$ cat src/rtl/reaction_timer_pkg.sv
// Shared state encoding, default timing constants and the trial-delay helper
// for the reaction timer and its display/top level.
package reaction_timer_pkg;

  typedef enum logic [1:0] {
    ST_IDLE   = 2'd0,
    ST_DELAY  = 2'd1,
    ST_STIM   = 2'd2,
    ST_RESULT = 2'd3
  } state_e;

  localparam int DEF_TICK_DIV     = 50000;
  localparam int DEF_MIN_DELAY_MS = 1000;
  localparam int DEF_STEP_MS      = 16;
  localparam int DEF_DLY_W        = 13;
  localparam int DEF_RT_MAX       = 9999;
  localparam int DEF_RT_W         = 14;

  // Random pre-stimulus delay in ms; caller truncates to its counter width.
  function automatic logic [31:0] trial_delay(input logic [7:0]  rnd,
                                              input int unsigned min_ms,
                                              input int unsigned step_ms);
    return 32'(min_ms) + 32'(rnd) * 32'(step_ms);
  endfunction

endpackage

$ cat src/rtl/reaction_timer_if.sv
// Button/LFSR inputs and LED/status/result outputs of one reaction timer.
interface reaction_timer_if #(
  parameter int RT_W = 14
);
  logic            start;
  logic            resp;
  logic [7:0]      rnd_in;
  logic            rng_step;
  logic            led;
  logic            busy;
  logic            done;
  logic            early;
  logic            timeout;
  logic [RT_W-1:0] rt_ms;

  modport master (
    output start, resp, rnd_in,
    input  rng_step, led, busy, done, early, timeout, rt_ms
  );

  modport slave (
    input  start, resp, rnd_in,
    output rng_step, led, busy, done, early, timeout, rt_ms
  );
endinterface

$ cat src/rtl/reaction_timer_ms_tick.sv
// Millisecond prescaler: one-cycle tick every TICK_DIV enabled clocks.
module reaction_timer_ms_tick #(
  parameter int TICK_DIV = 50000
) (
  input  logic clk,
  input  logic rst_n,
  input  logic clr_i,
  input  logic en_i,
  output logic tick_o
);

  localparam int CNT_W = (TICK_DIV > 1) ? $clog2(TICK_DIV) : 1;
  localparam logic [CNT_W-1:0] LAST = CNT_W'(TICK_DIV - 1);

  logic [CNT_W-1:0] cnt_q, cnt_d;

  assign tick_o = en_i && (cnt_q == LAST);

  always_comb begin
    cnt_d = cnt_q;
    if (clr_i) begin
      cnt_d = '0;
    end else if (en_i) begin
      cnt_d = tick_o ? '0 : cnt_q + 1'b1;
    end
  end

  always_ff @(posedge clk or negedge rst_n) begin
    if (!rst_n) begin
      cnt_q <= '0;
    end else begin
      cnt_q <= cnt_d;
    end
  end

endmodule

$ cat src/rtl/reaction_timer.sv
// One reaction-time trial: random delay, stimulus LED, then ms count until the
// response press; flags early presses and missing responses.
module reaction_timer
  import reaction_timer_pkg::*;
#(
  parameter int TICK_DIV     = DEF_TICK_DIV,
  parameter int MIN_DELAY_MS = DEF_MIN_DELAY_MS,
  parameter int STEP_MS      = DEF_STEP_MS,
  parameter int DLY_W        = DEF_DLY_W,
  parameter int RT_MAX       = DEF_RT_MAX,
  parameter int RT_W         = DEF_RT_W
) (
  input  logic            clk,
  input  logic            rst_n,
  reaction_timer_if.slave tmr_if
);

  localparam logic [RT_W-1:0]  RT_MAX_V  = RT_W'(RT_MAX);
  localparam logic [RT_W-1:0]  RT_LAST_V = RT_W'(RT_MAX - 1);
  localparam logic [DLY_W-1:0] DLY_ONE   = DLY_W'(1);

  state_e            state_q, state_d;
  logic              start_q, resp_q;
  logic [DLY_W-1:0]  dly_q, dly_d;
  logic [RT_W-1:0]   rt_cnt_q, rt_cnt_d;
  logic [RT_W-1:0]   rt_ms_q, rt_ms_d;
  logic              led_q, led_d;
  logic              done_q, done_d;
  logic              early_q, early_d;
  logic              timeout_q, timeout_d;

  logic start_re, resp_re, busy, tick, pre_clr;

  assign start_re = tmr_if.start & ~start_q;
  assign resp_re  = tmr_if.resp & ~resp_q;
  assign busy     = (state_q == ST_DELAY) || (state_q == ST_STIM);

  reaction_timer_ms_tick #(.TICK_DIV(TICK_DIV)) u_ms_tick (
    .clk    (clk),
    .rst_n  (rst_n),
    .clr_i  (pre_clr),
    .en_i   (busy),
    .tick_o (tick)
  );

  always_comb begin
    state_d   = state_q;
    dly_d     = dly_q;
    rt_cnt_d  = rt_cnt_q;
    rt_ms_d   = rt_ms_q;
    led_d     = led_q;
    done_d    = 1'b0;
    early_d   = early_q;
    timeout_d = timeout_q;
    pre_clr   = 1'b0;

    unique case (state_q)
      ST_IDLE, ST_RESULT: begin
        if (start_re) begin
          dly_d     = DLY_W'(trial_delay(tmr_if.rnd_in, MIN_DELAY_MS, STEP_MS));
          pre_clr   = 1'b1;
          early_d   = 1'b0;
          timeout_d = 1'b0;
          state_d   = ST_DELAY;
        end
      end
      ST_DELAY: begin
        // A press on the very tick that would light the LED still counts as early.
        if (resp_re) begin
          state_d = ST_RESULT;
          early_d = 1'b1;
          rt_ms_d = '0;
          done_d  = 1'b1;
        end else if (tick) begin
          if (dly_q <= DLY_ONE) begin
            state_d  = ST_STIM;
            rt_cnt_d = '0;
            led_d    = 1'b1;
          end else begin
            dly_d = dly_q - 1'b1;
          end
        end
      end
      ST_STIM: begin
        if (resp_re) begin
          state_d = ST_RESULT;
          rt_ms_d = rt_cnt_q;
          led_d   = 1'b0;
          done_d  = 1'b1;
        end else if (tick) begin
          if (rt_cnt_q >= RT_LAST_V) begin
            state_d   = ST_RESULT;
            rt_cnt_d  = RT_MAX_V;
            rt_ms_d   = RT_MAX_V;
            timeout_d = 1'b1;
            led_d     = 1'b0;
            done_d    = 1'b1;
          end else begin
            rt_cnt_d = rt_cnt_q + 1'b1;
          end
        end
      end
      default: state_d = ST_IDLE;
    endcase
  end

  always_ff @(posedge clk or negedge rst_n) begin
    if (!rst_n) begin
      state_q   <= ST_IDLE;
      start_q   <= 1'b0;
      resp_q    <= 1'b0;
      dly_q     <= '0;
      rt_cnt_q  <= '0;
      rt_ms_q   <= '0;
      led_q     <= 1'b0;
      done_q    <= 1'b0;
      early_q   <= 1'b0;
      timeout_q <= 1'b0;
    end else begin
      state_q   <= state_d;
      start_q   <= tmr_if.start;
      resp_q    <= tmr_if.resp;
      dly_q     <= dly_d;
      rt_cnt_q  <= rt_cnt_d;
      rt_ms_q   <= rt_ms_d;
      led_q     <= led_d;
      done_q    <= done_d;
      early_q   <= early_d;
      timeout_q <= timeout_d;
    end
  end

  assign tmr_if.rng_step = (state_q == ST_IDLE) || (state_q == ST_RESULT);
  assign tmr_if.busy     = busy;
  assign tmr_if.led      = led_q;
  assign tmr_if.done     = done_q;
  assign tmr_if.early    = early_q;
  assign tmr_if.timeout  = timeout_q;
  assign tmr_if.rt_ms    = rt_ms_q;

endmodule

$ cat src/flat_wrapper.sv
// flat-port wrapper written by rule: the top's interface ports become plain ports
module reaction_timer_flat import reaction_timer_pkg::*;
#(
  parameter int TICK_DIV     = DEF_TICK_DIV,
  parameter int MIN_DELAY_MS = DEF_MIN_DELAY_MS,
  parameter int STEP_MS      = DEF_STEP_MS,
  parameter int DLY_W        = DEF_DLY_W,
  parameter int RT_MAX       = DEF_RT_MAX,
  parameter int RT_W         = DEF_RT_W
)
  (clk, rst_n, tmr_if_start, tmr_if_resp, tmr_if_rnd_in, tmr_if_rng_step, tmr_if_led, tmr_if_busy, tmr_if_done, tmr_if_early, tmr_if_timeout, tmr_if_rt_ms);
  reaction_timer_if #(.RT_W(RT_W)) tmr_if_i ();
  input  logic clk;
  input  logic rst_n;
  input wire logic [$bits(tmr_if_i.start)-1:0] tmr_if_start;
  input wire logic [$bits(tmr_if_i.resp)-1:0] tmr_if_resp;
  input wire logic [$bits(tmr_if_i.rnd_in)-1:0] tmr_if_rnd_in;
  output wire logic [$bits(tmr_if_i.rng_step)-1:0] tmr_if_rng_step;
  output wire logic [$bits(tmr_if_i.led)-1:0] tmr_if_led;
  output wire logic [$bits(tmr_if_i.busy)-1:0] tmr_if_busy;
  output wire logic [$bits(tmr_if_i.done)-1:0] tmr_if_done;
  output wire logic [$bits(tmr_if_i.early)-1:0] tmr_if_early;
  output wire logic [$bits(tmr_if_i.timeout)-1:0] tmr_if_timeout;
  output wire logic [$bits(tmr_if_i.rt_ms)-1:0] tmr_if_rt_ms;
  assign tmr_if_i.start = tmr_if_start;
  assign tmr_if_i.resp = tmr_if_resp;
  assign tmr_if_i.rnd_in = tmr_if_rnd_in;
  assign tmr_if_rng_step = tmr_if_i.rng_step;
  assign tmr_if_led = tmr_if_i.led;
  assign tmr_if_busy = tmr_if_i.busy;
  assign tmr_if_done = tmr_if_i.done;
  assign tmr_if_early = tmr_if_i.early;
  assign tmr_if_timeout = tmr_if_i.timeout;
  assign tmr_if_rt_ms = tmr_if_i.rt_ms;
  reaction_timer #(.TICK_DIV(TICK_DIV), .MIN_DELAY_MS(MIN_DELAY_MS), .STEP_MS(STEP_MS), .DLY_W(DLY_W), .RT_MAX(RT_MAX), .RT_W(RT_W)) u_core (.clk(clk), .rst_n(rst_n), .tmr_if(tmr_if_i));
endmodule
$ cat config.mk
export PLATFORM = ihp-sg13g2
export DESIGN_NAME = reaction_timer_flat
export DESIGN_NICKNAME = d
export VERILOG_FILES = /design/src/rtl/reaction_timer_pkg.sv /design/src/rtl/reaction_timer_if.sv /design/src/rtl/reaction_timer_ms_tick.sv /design/src/rtl/reaction_timer.sv /design/src/flat_wrapper.sv
export SDC_FILE = /design/constraint.sdc
export NUM_CORES = 1
export LEC_CHECK = 0
export BUFFER_PORTS_ARGS = -buffer_cell sg13g2_buf_2
export CAP_MARGIN = 40
export CORE_MARGIN = 20
export CORE_UTILIZATION = 64
export DETAILED_ROUTE_END_ITERATION = 6
export MAX_ROUTING_LAYER = Metal4
export PLACE_DENSITY = 0.89
export SLEW_MARGIN = 25
export SYNTH_ARGS = -nofsm -noshare
export SYNTH_HDL_FRONTEND = slang
export SYNTH_SLANG_ARGS = --single-unit
$ cat constraint.sdc
create_clock -name clk -period 3.4 [get_ports clk]
set_clock_uncertainty 0.2 [all_clocks]
set_input_delay 0.68 -clock clk [delete_from_list [all_inputs] [get_ports clk]]
set_output_delay 0.68 -clock clk [all_outputs]
set_load 0.02 [all_outputs]
# Word-level counts from Yosys, hierarchy flattened
# Index checks and enable logic that the tools add are counted.
dict set report word_totals {
  regBits 65
  inputBits 12
  output_inout_bits 20
  wordCells 103
}
dict set report classes {
  n_addsub 4
  n_lt_le_gt_ge 2
  n_eq_ne 17
  muxes 49
  n_bitwise 4
  reduce_logical 16
}
# cell count
set op_table {}
lappend op_table {{2-to-1 mux 14 bit} 10}
lappend op_table {{case mux 14 bit (2 select lines)} 2}
lappend op_table {{2-to-1 mux 13 bit} 4}
lappend op_table {{2-to-1 mux 16 bit} 3}
lappend op_table {{case mux 13 bit (2 select lines)} 1}
lappend op_table {{2-to-1 mux 1 bit} 17}
lappend op_table {{adder 16 x 1 -> 16 bit, second input constant} 1}
lappend op_table {{== test 16 bit, second input constant} 1}
lappend op_table {{AND reduction 5 bit} 3}
lappend op_table {{adder 14 x 1 -> 14 bit, second input constant} 1}
lappend op_table {{greater-or-equal comparator 14 bit, second input constant} 1}
lappend op_table {{2-to-1 mux 2 bit} 7}
lappend op_table {{inequality test 2 bit, second input constant} 7}
lappend op_table {{adder 10 x 12 -> 13 bit, first input constant} 1}
lappend op_table {{less-or-equal comparator 13 x 1 -> 1 bit, second input constant} 1}
lappend op_table {{subtractor 13 x 1 -> 13 bit, second input constant} 1}
lappend op_table {{inequality test 3 x 2 -> 1 bit, second input constant} 4}
lappend op_table {{AND reduction 6 bit} 2}
lappend op_table {{case mux 1 bit (2 select lines)} 4}
lappend op_table {{nonzero test 2 bit} 4}
lappend op_table {{case mux 2 bit (3 select lines)} 1}
lappend op_table {{== test 2 bit, second input constant} 2}
lappend op_table {{inequality test 2 x 1 -> 1 bit, second input constant} 2}
lappend op_table {{AND reduction 4 bit} 1}
lappend op_table {{other kinds (8)} 11}

# Depth between registers and ports, before layout
# Gate-level depths: netlist (run 1).
dict set report depth {
  word_depth 6
  ltp_mapped 9
  depth_no_buf 7
}

# Hierarchy
# From an unflattened synthesis (run 1), not the netlist that was laid out.
dict set report hier_totals {
  cells_unflattened 436
  area_unflattened_um2 6730.9
}
# module n_inst cells_each area_per_inst_um2 seq_area_each_um2
set by_module_without_submodules {}
lappend by_module_without_submodules {reaction_timer 1 331 5059.9 2400.5}
lappend by_module_without_submodules {reaction_timer_ms_tick 1 105 1671.0 783.8}

# Least setup slack after synthesis (run 1)
# No wires, ideal clock.
dict set report synth_timing {
  path_type {in2reg}
  start {in tmr_if_resp}
  end {reg u_core.dly_q[0]}
  setup_time_ns 0.119
  arrival_time_ns 1.559
  slack_ns 1.522
  path_stages 7
  n_path_buf 1
  path_cell_list {nor2b_1 -> nor2_1 -> nor2_1 -> a21o_1 -> buf_2 -> nor3_1 -> a21o_1}
}
dict set report synth_between {
  elab_chain_cells 3
}
# item line_no
set synth_lines {}
lappend synth_lines {{from (decl)} flat_wrapper.sv:16} ;# input wire logic [$bits(tmr_if_i.resp)-1:0] tmr_if_resp;
lappend synth_lines {{bitwise AND 1 bit} reaction_timer.sv:35} ;# assign resp_re = tmr_if.resp & ~resp_q;
lappend synth_lines {{inequality test 2 bit (no line)} n/a}
lappend synth_lines {{AND reduction 5 bit (no line)} n/a}
lappend synth_lines {{to (signal assigned)} reaction_timer.sv:123} ;# dly_q <= dly_d;
lappend synth_lines {{to (decl)} reaction_timer.sv:24} ;# logic [DLY_W-1:0] dly_q, dly_d;
# Every way passes these cells.
# A chain may end at the register's enable or synchronous reset.

# Worst setup path in the final report (run 1)
dict set report layout_timing {
  start {reg u_core.u_ms_tick.cnt_q[1]}
  end {reg u_core.dly_q[5]}
}
dict set report layout_between {
  elab_chain_cells 4
}
# item line_no
set layout_lines {}
lappend layout_lines {{from (decl)} reaction_timer_ms_tick.sv:15} ;# logic [CNT_W-1:0] cnt_q, cnt_d;
lappend layout_lines {{from (signal assigned)} reaction_timer_ms_tick.sv:32} ;# cnt_q <= cnt_d;
lappend layout_lines {{== test 16 bit} reaction_timer_ms_tick.sv:17} ;# assign tick_o = en_i && (cnt_q == LAST);
lappend layout_lines {{logical AND 1 bit} reaction_timer_ms_tick.sv:17}
lappend layout_lines {{inequality test 2 bit (no line)} n/a}
lappend layout_lines {{AND reduction 5 bit (no line)} n/a}
# Every way passes these cells.

==> flow_metrics.tcl, run 1 <==
set metrics [dict create \
    fin_crit_ns 2.18 \
    gp_congestion 0.581 \
    clock_path_buffers 2 \
    synth.ff_latch_count 65 \
    diodes 0 \
    synthDistinctLibCells 32 \
    clock-sinks 65 \
    irDropWorstVdd_mv 3.63 \
    cp-end-kind "flop" \
    ant_nets 0 \
    worst_slew_pin_slew_ns 0.441 \
    dieArea_mm2 0.0193 \
    hold_class "flop to flop" \
    hold_slack_ns 0.101 \
    cts_inserted_buffers 17 \
    drc 0 \
    setup_viol 0 \
    relSlewSlack_pct 82.4 \
    fin_crit_sh_pct 64.1 \
    h-tree-depth 4 \
    synthesis.nets 409 \
    power_uw 2120 \
    wl_per_cell_um 24.5 \
    cp.arrival_ns 2.19 \
    violations "fanout limit" \
    drt_first_pass_iters 4 \
    syn_area_mm2 0.00625 \
    finalWorstSetupSlack_ns 1.22 \
    grt_setup_unrepaired "no" \
    syn_to_final_growth_pct 12.8 \
    finalMaxSlewViolations 0 \
    cts_setup_buffers 0 \
    grt_overflow_total 0 \
    cp.required_ns 3.41 \
    drv_cap 0 \
    antenna_found_initial 0 \
    final_core_util_pct 75.8 \
    fmax_ghz 0.459 \
    hpwl_um 8610 \
    netlist_instances 397 \
    die_x_um 139 \
    drive_gt1_share_pct 11.6 \
    grt_pass1_vias 3109 \
    start_kind "flop" \
    viasPerCell 6.81 \
    power_density_mw_per_mm2 300 \
    outcome "complete, but fails checks" \
    p_leak_uw 0.184 \
    grt_max_degree 17 \
    coreArea_mm2 0.00930 \
    die_h_um 139 \
    clock_latency_ns 0.33 \
    nWellTaps 0 \
    hold_viol 0 \
    drtIter0Drc 279 \
    cts_tree "done" \
    ios 32 \
    crit_type "flop to flop" \
    vias 3178 \
    nets 466 \
    start_util_pct 67.2 \
    grt_use_total_pct 11.6 \
    synth_warnings 1 \
    cts_hold_buf 0 \
    drv_fanout 1 \
    setup_tns_ns 0 \
    portBuffers 31 \
    clk_pin_slew_ns 0.03 \
    routed_wl_um 11500 \
    grt_pass1_wl_um 18600 \
    post_cts_resize_count 0 \
    ys_seq_area_share_pct 51.0 \
    syn_area_per_cell_um2 15.7 \
    cts_root_buffer "buf_4" \
    row_count 25 \
    fill_cells 402 \
    crit_fanout 8 \
    post-place-ws_ns 1.31 \
]
-- kinds of logic (layout without fill, tap and decap cells) --
| logic type | after synthesis | after routing | synth area share, % |
|---|---|---|---|
| AND/OR/NAND/NOR | 158 | 158 | 23.3 |
| AO/OA/AOI/OAI | 125 | 125 | 19.5 |
| flip-flops | 65 | 65 | 51.0 |
| buffers and inverters | 40 | 110 | 4.04 |
| XOR/XNOR | 7 | 7 | 1.63 |
| multiplexers | 2 | 2 | 0.581 |
-- cells in the final DEF, fill, tap and decap left out, drive strengths merged --
cell,n
or2,7
nand3b,7
nand4,8
a221oi,3
or4,2
nor4,7
nand2,38
nand2b,14
xor2,3
a22oi,11
mux2,2
inv,39
nor2b,2
xnor2,4
nor2,28
o21ai,61
nand3,17
dfrbpq,65
or3,3
and4,5
a21o,11
nor3,10
and3,2
buf,71
a21oi,39
and2,8
-- final cells by class --
type / instances / area [um2] / share of cell area (%)
Multi-Input combinational cell: 292 / 2810 / 39.9
Clock buffer: 17 / 392 / 5.56
Clock inverter: 15 / 81.6 / 1.16
Inverter: 24 / 131 / 1.85
Timing Repair Buffer: 54 / 448 / 6.36
Sequential cell: 65 / 3180 / 45.2
-- power breakdown --
part	internal [uW]	switching, uW
clock network	367	225
registers	1180	73.5
logic	105	163
-- worst paths after layout --
kind                                      startpoint                        end  slack (ns)  depth (start not counted)
setup / recovery           u_core.u_ms_tick.cnt_q[1]            u_core.dly_q[5]        1.22                          7
hold / removal                u_core.tmr_if.rt_ms[6]     u_core.tmr_if.rt_ms[6]        0.10                          2
setup reg to reg           u_core.u_ms_tick.cnt_q[1]            u_core.dly_q[5]        1.22                          7
hold reg to reg               u_core.tmr_if.rt_ms[6]     u_core.tmr_if.rt_ms[6]        0.10                          2
max in group asynchronous                      rst_n         u_core.rt_cnt_q[3]        1.87                          4
min in group asynchronous                      rst_n  u_core.u_ms_tick.cnt_q[0]        0.34                          1
-- worst max-delay path, stage by stage, from the launching register on --
cell	delay, ns
dfrbpq_1	0.22
nand4_1	0.36
nor4_2	0.34
nand3_1	0.35
a21o_1	0.24
buf_1	0.16
o21ai_1	0.13
o21ai_1	0.06
-- registers in the layout (all words and copies together), names as in the netlist, 2 cells and up --
signal	cells
u_core.dly_q	13
u_core.rt_cnt_q	14
u_core.u_ms_tick.cnt_q	16
u_core.tmr_if.rt_ms	14
u_core.state_q	2
-- Yosys cell counts --
library cell | n | area share (%)
dfrbpq_1 | 65 | 51
o21ai_1 | 61 | 8.9
a21oi_1 | 38 | 5.5
nand2_1 | 37 | 4.3
nor2_1 | 28 | 3.3
inv_1 | 24 | 2.1
nand3_1 | 17 | 2.5
buf_1 | 13 | 1.5
nand2b_1 | 13 | 1.9
a21o_1 | 11 | 2.2
a22oi_1 | 11 | 1.9
and2_1 | 8 | 1.2
nand4_1 | 8 | 1.4
nor3_1 | 8 | 1.2
nand3b_1 | 7 | 1.4
or2_1 | 7 | 1.0
nor4_1 | 6 | 1.0
and4_1 | 5 | 1.2
xnor2_1 | 4 | 0.93
a221oi_1 | 3 | 0.70
buf_2 | 3 | 0.44
or3_1 | 3 | 0.61
xor2_1 | 3 | 0.70
and3_1 | 2 | 0.41
mux2_1 | 2 | 0.58
nor2b_1 | 2 | 0.29
nor3_2 | 2 | 0.52
or4_1 | 2 | 0.46
a21oi_2 | 1 | 0.23
nand2_2 | 1 | 0.17
nand2b_2 | 1 | 0.23
nor4_2 | 1 | 0.35
-- metrics by stage --
step                instance area (um2)  std cells
floorplan                          6250        397
global placement                   6570        435
detailed placement                 6570        435
CTS                                7050        467
global route                       7050        467
finish                             7050        467
-- layer usage --
metal | GRT usage [%] | wire (um)
Metal5 | - | 0
Metal4 | 0.0966 | 695
Metal3 | 11.7 | 4580
Metal2 | 23.1 | 6190
Power figures use the tool's default switching activity.
==> run 2, diff against run 1 <==
--- a/config.mk
+++ b/config.mk
@@ -8,10 +8,10 @@
 export BUFFER_PORTS_ARGS = -buffer_cell sg13g2_buf_2
 export CAP_MARGIN = 40
 export CORE_MARGIN = 20
-export CORE_UTILIZATION = 64
+export CORE_UTILIZATION = 53
 export DETAILED_ROUTE_END_ITERATION = 6
 export MAX_ROUTING_LAYER = Metal4
-export PLACE_DENSITY = 0.89
+export PLACE_DENSITY = 0.78
 export SLEW_MARGIN = 25
 export SYNTH_ARGS = -nofsm -noshare
 export SYNTH_HDL_FRONTEND = slang
==> constraint.sdc (replaced) <==
create_clock -name clk -period 1.8 [get_ports clk]
set_clock_uncertainty 0.2 [all_clocks]
set_input_delay 0.36 -clock clk [delete_from_list [all_inputs] [get_ports clk]]
set_output_delay 0.36 -clock clk [all_outputs]
set_load 0.02 [all_outputs]
==> flow_metrics.tcl, run 2 (synthesis results as in run 1) <==
set metrics [dict create \
    outcome "complete, but fails checks" \
    violations "fanout limit" \
    viasPerCell 6.38 \
    hold_class "primary input to async pin" \
    vias 3092 \
    grt_max_degree 17 \
    routedLengthmetal2_um 6180 \
    clock_path_buffers 2 \
    regMostFlops "u_core.u_ms_tick.cnt_q" \
    relSlewSlack_pct 86.6 \
    hpwl_um 8530 \
    slowest_delay_ns 0.24 \
    cts_inserted_buffers 17 \
    die_h_um 149 \
    path_common_cell "o21ai_1" \
    crit_buf_inv 3 \
    grt_overflow_total 0 \
    coreArea_mm2 0.0114 \
    route.metal3.wl_um 4700 \
    grt_pass1_wl_um 18600 \
    crit_fanout 7 \
    h-tree-depth 4 \
    cp_top_family "simple AND/OR/NAND/NOR gates" \
    worst_slew_pin_slew_ns 0.336 \
    cts_root_buffer "buf_4" \
    path_depth 9 \
    clock-sinks 65 \
    cp-startpoint "u_core.state_q[0]" \
    gp_congestion 0.578 \
    portBuffers 31 \
    dieArea_mm2 0.0221 \
    cp.arrival_ns 1.70 \
    cp_cell_sequence "xor2_1, inv_1, nor4_2, buf_1, nand2_2, or3_1, buf_2, o21ai_1, o21ai_1" \
    hold_slack_ns 0.0572 \
    drtIter0Drc 192 \
    crit_type "flop to flop" \
    drc 0 \
    syn_to_final_growth_pct 15.8 \
    start_kind "flop" \
    drv_cap 0 \
    wl_per_cell_um 23.4 \
    fmax_ghz 0.593 \
    setup_viol 0 \
    irDropWorstVdd_mv 8.79 \
    grt_pass1_vias 3101 \
    drt_first_pass_iters 4 \
    stdcell_area_mm2 0.00724 \
    cp.required_ns 1.81 \
    power_density_mw_per_mm2 556 \
    nWellTaps 0 \
    drive_gt1_share_pct 12.8 \
    r2r-start "u_core.state_q[0]" \
    hold_viol 0 \
    ant_nets 0 \
    drv_fanout 1 \
    layout_commonest_cell "dfrbpq_1" \
    cts_tree "done" \
    clk_pin_slew_ns 0.03 \
    antenna_found_initial 0 \
    fin_crit_sh_pct 93.8 \
    grt_use_total_pct 10.2 \
    diodes 0 \
    p_leak_uw 0.302 \
    die_x_um 149 \
    reg2regPathDepth 9 \
    largest_register_ff_count 16 \
    nets 484 \
    place_area_mm2 0.00671 \
    ios 32 \
    wl_metal4_um 456 \
    clock_latency_ns 0.33 \
    reg2reg_slack_ns 0.11 \
    routed_wl_um 11300 \
    finalMaxSlewViolations 0 \
    fin_crit_ns 1.69 \
    crit_slowest_cell "dfrbpq_1" \
    start_util_pct 54.7 \
    row_count 28 \
    cp-end-kind "flop" \
    mostFrequentLayoutCells "dfrbpq_1 (65), o21ai_1 (61), inv_1 (39), a21oi_1 (38), nand2_1 (37)" \
]
-- run 2: cell types whose count changed in the layout (fill, tap and decap cells not counted), sizes merged --
cell,change
dlygate4sd3,+2
buf,+16
-- run 2: through the flow --
step / cells / power, uW / util, % / setup TNS [ns] / setup slack, ns
final: 485 / 4020 / 63.3 / 0 / 0.112
after global routing: 485 / 4190 / 63.3 / -0.00780 / -0.00780
after CTS: 484 / 4040 / 63.1 / 0 / 0.0508
after detailed placement: 450 / 2900 / 58.7 / 0 / 0.143
after global placement: 450 / 2880 / 58.7 / 0 / 0.190
after floorplan: 397 / 2710 / - / 0 / 0.0668
-- run 2: repair_timing --
item | in CTS | in global routing
hold buffers | 2 | 0
gates resized for setup | 0 | 2
hold endpoints to repair | 2 | 0
setup buffers | 0 | 1
endpoints found under the setup margin | 0 | 7
-- run 2: final timing paths --
path | to
worst max-delay path | u_core.rt_cnt_q[6]
worst min-delay path | u_core.u_ms_tick.cnt_q[2]
worst max register to register | u_core.rt_cnt_q[6]
worst min register to register | u_core.tmr_if.timeout
max in group asynchronous | u_core.tmr_if.rt_ms[1]
min in group clk | u_core.dly_q[9]
-- run 2: layout make-up --
type	count	area, um2
Clock buffer	17	392
Inverter	24	131
Sequential cell	65	3180
Multi-Input combinational cell	292	2810
Clock inverter	15	81.6
Fill cell	584	4190
Timing Repair Buffer	72	635
-- run 2: metal layers --
layer | GRT usage [%] | part of all wire, % | vias to the layer above
Metal1 | - | - | 1622
Metal2 | 19.6 | 54 | 1378
Metal3 | 10.7 | 41 | 92
Metal4 | 0.128 | 4.0 | 0
Metal5 | - | 0 | -
-- run 2: power breakdown --
group	switching [uW]	internal, uW
logic	307	216
clock network	432	694
registers	137	2240
